File: src/rtl/pc_sequencer.sv
// pc_sequencer: fetch-address sequencer with stall, branch, call/return RAS and halt.
// Optional PC_ALIGN_CHECK_EN forces loaded targets word-aligned and flags the correction.
module pc_sequencer #(
    parameter int WIDTH      = 32,
    parameter int RESET_ADDR = 0,
    parameter int STEP       = 4,
    parameter int RAS_DEPTH  = 4
) (
    input  logic                       CLK,
    input  logic                       reset,
    input  logic                       stall,
    input  logic                       halt,
    input  logic                       branch_taken,
    input  logic [WIDTH-1:0]           branch_target,
    input  logic                       call,
    input  logic [WIDTH-1:0]           call_target,
    input  logic                       ret,
    output logic [WIDTH-1:0]           pc,
    output logic                       valid,
    output logic [$clog2(RAS_DEPTH):0] ras_count,
    output logic                       ras_full,
    output logic                       ras_empty,
    output logic                       ret_underflow,
    output logic                       misaligned
);
    localparam int PW = $clog2(RAS_DEPTH);
    localparam int CW = PW + 1;

    typedef enum logic [1:0] {BOOT, RUN, HALT} state_e;

    state_e           state_q;
    logic [WIDTH-1:0] pc_q, pc_inc, tgt, tgt_fix;
    logic [WIDTH-1:0] ras_q [RAS_DEPTH];
    logic [PW-1:0]    top_q, top_up, top_dn;
    logic [CW-1:0]    cnt_q;
    logic             valid_q, unf_q, mis_q, mis_d;
    logic             go, do_br, do_call, do_ret, do_pop, load;

    assign go      = state_q == RUN && !stall && !halt;
    assign do_br   = go && branch_taken;
    assign do_call = go && !branch_taken && call;
    assign do_ret  = go && !branch_taken && !call && ret;
    assign do_pop  = do_ret && !ras_empty;
    assign load    = do_br || do_call || do_pop;
    assign pc_inc  = pc_q + WIDTH'(STEP);
    assign tgt     = do_br ? branch_target : do_call ? call_target : ras_q[top_q];
    assign top_up  = top_q == PW'(RAS_DEPTH - 1) ? '0 : top_q + 1'b1;
    assign top_dn  = top_q == '0 ? PW'(RAS_DEPTH - 1) : top_q - 1'b1;

`ifdef PC_ALIGN_CHECK_EN
    assign tgt_fix = {tgt[WIDTH-1:2], 2'b00};
    assign mis_d   = load && tgt[1:0] != 2'b00;
`else
    assign tgt_fix = tgt;
    assign mis_d   = 1'b0;
`endif

    assign pc            = pc_q;
    assign valid         = valid_q;
    assign ras_count     = cnt_q;
    assign ras_full      = cnt_q == CW'(RAS_DEPTH);
    assign ras_empty     = cnt_q == '0;
    assign ret_underflow = unf_q;
    assign misaligned    = mis_q;

    always_ff @(posedge CLK or posedge reset) begin
        if (reset) begin
            state_q <= BOOT;
            pc_q    <= WIDTH'(RESET_ADDR);
            valid_q <= 1'b0;
            top_q   <= PW'(RAS_DEPTH - 1);
            cnt_q   <= '0;
            unf_q   <= 1'b0;
            mis_q   <= 1'b0;
        end else begin
            mis_q <= mis_d;
            case (state_q)
                BOOT: begin
                    state_q <= RUN;
                    valid_q <= 1'b1;
                end
                RUN: if (!stall) begin
                    if (halt) begin
                        state_q <= HALT;
                        valid_q <= 1'b0;
                    end else begin
                        pc_q <= load ? tgt_fix : pc_inc;
                        // a full stack overwrites its oldest slot, so the count saturates
                        if (do_call) begin
                            top_q <= top_up;
                            cnt_q <= ras_full ? cnt_q : cnt_q + 1'b1;
                        end
                        if (do_pop) begin
                            top_q <= top_dn;
                            cnt_q <= cnt_q - 1'b1;
                        end
                        if (do_ret && ras_empty) unf_q <= 1'b1;
                    end
                end
                default: ;
            endcase
        end
    end

    always_ff @(posedge CLK)
        if (do_call) ras_q[top_up] <= pc_inc;
endmodule

File: config.mk
export PLATFORM = asap7
export DESIGN_NAME = pc_sequencer
export DESIGN_NICKNAME = d
export VERILOG_FILES = /design/src/rtl/pc_sequencer.sv
export SDC_FILE = /design/constraint.sdc
export NUM_CORES = 1
export LEC_CHECK = 0
export BUFFER_PORTS_ARGS = -buffer_cell BUFx2_ASAP7_75t_R
export CORE_ASPECT_RATIO = 0.8
export CORE_UTILIZATION = 31
export CORNER = BC
export CTS_BUF_LIST = BUFx8_ASAP7_75t_R
export CTS_CLUSTER_SIZE = 16
export DETAILED_ROUTE_END_ITERATION = 8
export SKIP_LAST_GASP = 1
export SLEW_MARGIN = 20
export SYNTH_ARGS = -nofsm -noshare
export SYNTH_HDL_FRONTEND = slang
export SYNTH_SLANG_ARGS = --single-unit
File: constraint.sdc
# times in ps, capacitances in fF
create_clock -name CLK -period 303 [get_ports CLK]
set_clock_uncertainty 10 [all_clocks]
set_input_delay 60.6 -clock CLK [delete_from_list [all_inputs] [get_ports CLK]]
set_output_delay 60.6 -clock CLK [all_outputs]
set_load 2 [all_outputs]
==> flow_metrics.py <==
metrics = {
    "run_status": {
        "status": "finished clean",
    },
    "finish": {
        "drive_above_1_share": 0.408,
        "antenna_cells": 0,
        "area_delta_synth_final_pct": 13.3,
        "layout.nets": 1234,
    },
    "clock_tree": {
        "cts_hold_buffers": 0,
        "cts_buffers": 17,
        "cts_tree": "done",
        "htreeDepth": 4,
        "clk_latency_ps": 51,
        "root_buffer": "BUFx8",
        "clkSinkCount": 168,
        "cts_setup_buffers": 0,
        "clockBufferDepth": 2,
        "clkTransAtPathRegs_ps": 15,
        "cts_resized": 0,
    },
    "critical_path": {
        "worstSetupPathType": "reg2reg",
        "startpoint_type": "flop",
        "worstPathMaxFanout": 28,
        "end_kind": "flop",
        "crit_top_cell": "OAI21x1",
        "arrival_ps": 315,
        "crit_chain": "INVx1, OR3x1, INVx2, OAI21x1, NAND2x1, BUFx6f, OAI21x1, AO21x1, OA211x2",
        "required_ps": 339,
        "slowest_delay_ps": 60,
        "slowest_stage": "DFFASRHQNx1",
    },
    "detailed_routing": {
        "ant_nets": 0,
        "route.m3.wl_microns": 1480,
        "routed_wl_microns": 3430,
        "drc_errors": 0,
        "post_drt_via_cell_ratio": 7.74,
        "via_count": 10100,
        "wl_per_cell_microns": 2.61,
        "drt_pass1_iterations": 4,
        "first_iter_violations": 208,
        "m2Wirelength_microns": 1520,
        "wl_m4_microns": 354,
    },
    "timing": {
        "rsz0062_at_grt": "false",
        "slew_headroom": 0.647,
        "fin_crit_sh": 0.921,
        "tns_ps": 0,
        "slew_viol_final": 0,
        "fin_crit_ps": 279,
        "setup_viol": 0,
        "finalHoldViolCount": 0,
        "fin_ws_ps": 23.8,
        "tightest_slew_ps": 113,
        "max_freq_mhz": 3580,
    },
    "yosys": {
        "netlist_area_sq_um": 131,
        "synth_cell_type_count": 34,
        "synthCells": 1039,
        "synth-seq-cells": 168,
        "yosys_most_used_dff": "DFFHQNx1",
        "avgSynthCellArea_sq_um": 0.126,
        "yosysSeqAreaShare": 0.402,
        "ys_async_sr_fraction": 0.238,
        "yosys_warnings": 1,
    },
    "global_route": {
        "grt_usage": 0.0808,
        "grt_max_degree": 96,
        "overflow": 0,
        "grt_pass1_wl_microns": 5020,
        "grt_pass1_vias": 8628,
    },
    "floorplanning": {
        "rows": 67,
        "die_w_microns": 25.0,
        "io_pins": 111,
        "core_area_sq_um": 414,
        "initial_core_util": 0.316,
        "die_h_microns": 20.4,
        "die_area_sq_um": 508,
    },
    "pwr": {
        "ir_worst_vdd_mv": 4.95,
        "p_leak_nw": 99.1,
        "power_density_nw_per_um2": 17400,
    },
    "flow_run": {
        "timing.max_cap.violations": 0,
    },
    "placed_design": {
        "pre_cts_slack_ps": 16.2,
        "port_buffers": 109,
        "dp_hpwl_microns": 2450,
        "place.gp.congestion": 0.561,
    },
    "hold_path": {
        "hp-class": "in2reg",
    },
}
per-layer routing:
| metal | vias to the layer above | GRT usage | share of wire |
|---|---|---|---|
| M7 | - | 0 | 0 |
| M6 | 0 | 0 | 0 |
| M5 | 2 | 0.0160 | 0.021 |
| M4 | 74 | 0.0240 | 0.10 |
| M3 | 645 | 0.143 | 0.43 |
| M2 | 5692 | 0.213 | 0.44 |
| M1 | 3721 | - | - |
metrics by stage:
step                      cells  hold slack, ps  cell area [sq um]  total power, mW   util
after CTS                  1310            14.1                148             2.58  0.358
final                      1310            17.8                148             2.58  0.358
after detailed placement   1278            34.3                143             1.95  0.344
after global placement     1278            34.4                143             1.95  0.344
after floorplan            1078            33.4                132             1.77      -
after global routing       1310            14.7                148             2.65  0.358
placed cells by master, fill, tap and decap left out, types with 7 or more instances in the layout:
cell | Yosys | final
AND2x2 | 71 | 71
AO21x1 | 98 | 98
DFFHQNx1 | 128 | 128
BUFx6f | 1 | 10
OAI21x1 | 7 | 7
BUFx2 | 77 | 109
OA21x2 | 88 | 88
OR4x1 | 10 | 10
INVx1 | 114 | 115
AND3x1 | 15 | 15
OR2x2 | 17 | 17
OA211x2 | 94 | 94
BUFx8 | 0 | 17
XNOR2x2 | 24 | 24
AO221x1 | 7 | 7
DFFASRHQNx1 | 40 | 40
BUFx3 | 0 | 24
NAND2x1 | 131 | 131
OR3x1 | 56 | 55
AOI21x1 | 11 | 11
TIEHIx1 | 1 | 40
NOR2x1 | 18 | 18
AO32x1 | 8 | 8
registers in the layout, indices dropped and copies added (netlist names):
register	flops
ras_q	128
pc	32
ras_count	3
state_q	2
top_q	2
ret_underflow	1
synth_stat cells, types with 7 or more instances:
cell type | count | share of area
NAND2x1 | 131 | 0.088
DFFHQNx1 | 128 | 0.29
INVx1 | 114 | 0.038
AO21x1 | 98 | 0.066
OA211x2 | 94 | 0.084
OA21x2 | 88 | 0.069
BUFx2 | 77 | 0.043
AND2x2 | 71 | 0.048
OR3x1 | 56 | 0.037
DFFASRHQNx1 | 40 | 0.12
XNOR2x2 | 24 | 0.029
NOR2x1 | 18 | 0.012
OR2x2 | 17 | 0.011
AND3x1 | 15 | 0.010
AOI21x1 | 11 | 0.0098
OR4x1 | 10 | 0.0078
AO32x1 | 8 | 0.0071
AO221x1 | 7 | 0.0078
OAI21x1 | 7 | 0.0062
final timing paths:
check / startpoint / endpoint / slack [ps] / cells after the start
max in group asynchronous: reset / pc[15] / 191 / 3
worst min-delay path: halt / state_q[1] / 18 / 2
worst max-delay path: ras_count[1] / pc[22] / 24 / 9
worst max register to register: ras_count[1] / pc[22] / 24 / 9
worst min register to register: ras_q[3][6] / ras_q[3][6] / 35 / 2
min in group asynchronous: reset / ras_count[2] / 22 / 2
final cells by class:
class	instances	area, sq um
inverter	115	5.04
multi-input combinational	676	67.4
timing repair buffer	144	11.9
fill	1960	266
clock inverter	15	2.65
tie	41	1.79
tap	134	3.91
clock buffer	17	2.97
sequential	168	52.5
where the power goes:
| part | total [mW] | leakage [nW] | internal (mW) | switching, mW |
|---|---|---|---|---|
| combinational | 0.886 | 72.0 | 0.456 | 0.430 |
| clock | 0.648 | 3.67 | 0.288 | 0.360 |
| sequential | 1.05 | 23.4 | 0.946 | 0.101 |
| total | 2.58 | 99.1 | 1.69 | 0.891 |
worst max-delay path, delay by kind of cell, from the launching register on:
family,cells,cell delay [ps]
compound gates,4,71
simple gates,2,62
flops,1,60
buf+inv,3,57
logic make-up (layout without fill, tap and decap cells):
logic type,Yosys count,after routing,share of synthesized area
AOI/OAI and AO/OA,323,323,0.261
and+or+nand+nor,327,327,0.222
xor gates and xnor gates,26,26,0.0320
other,2,41,0.000669
DFF,168,168,0.402
buffers and inverters,193,291,0.0826
No activity file was read; power rests on OpenSTA's default activity.
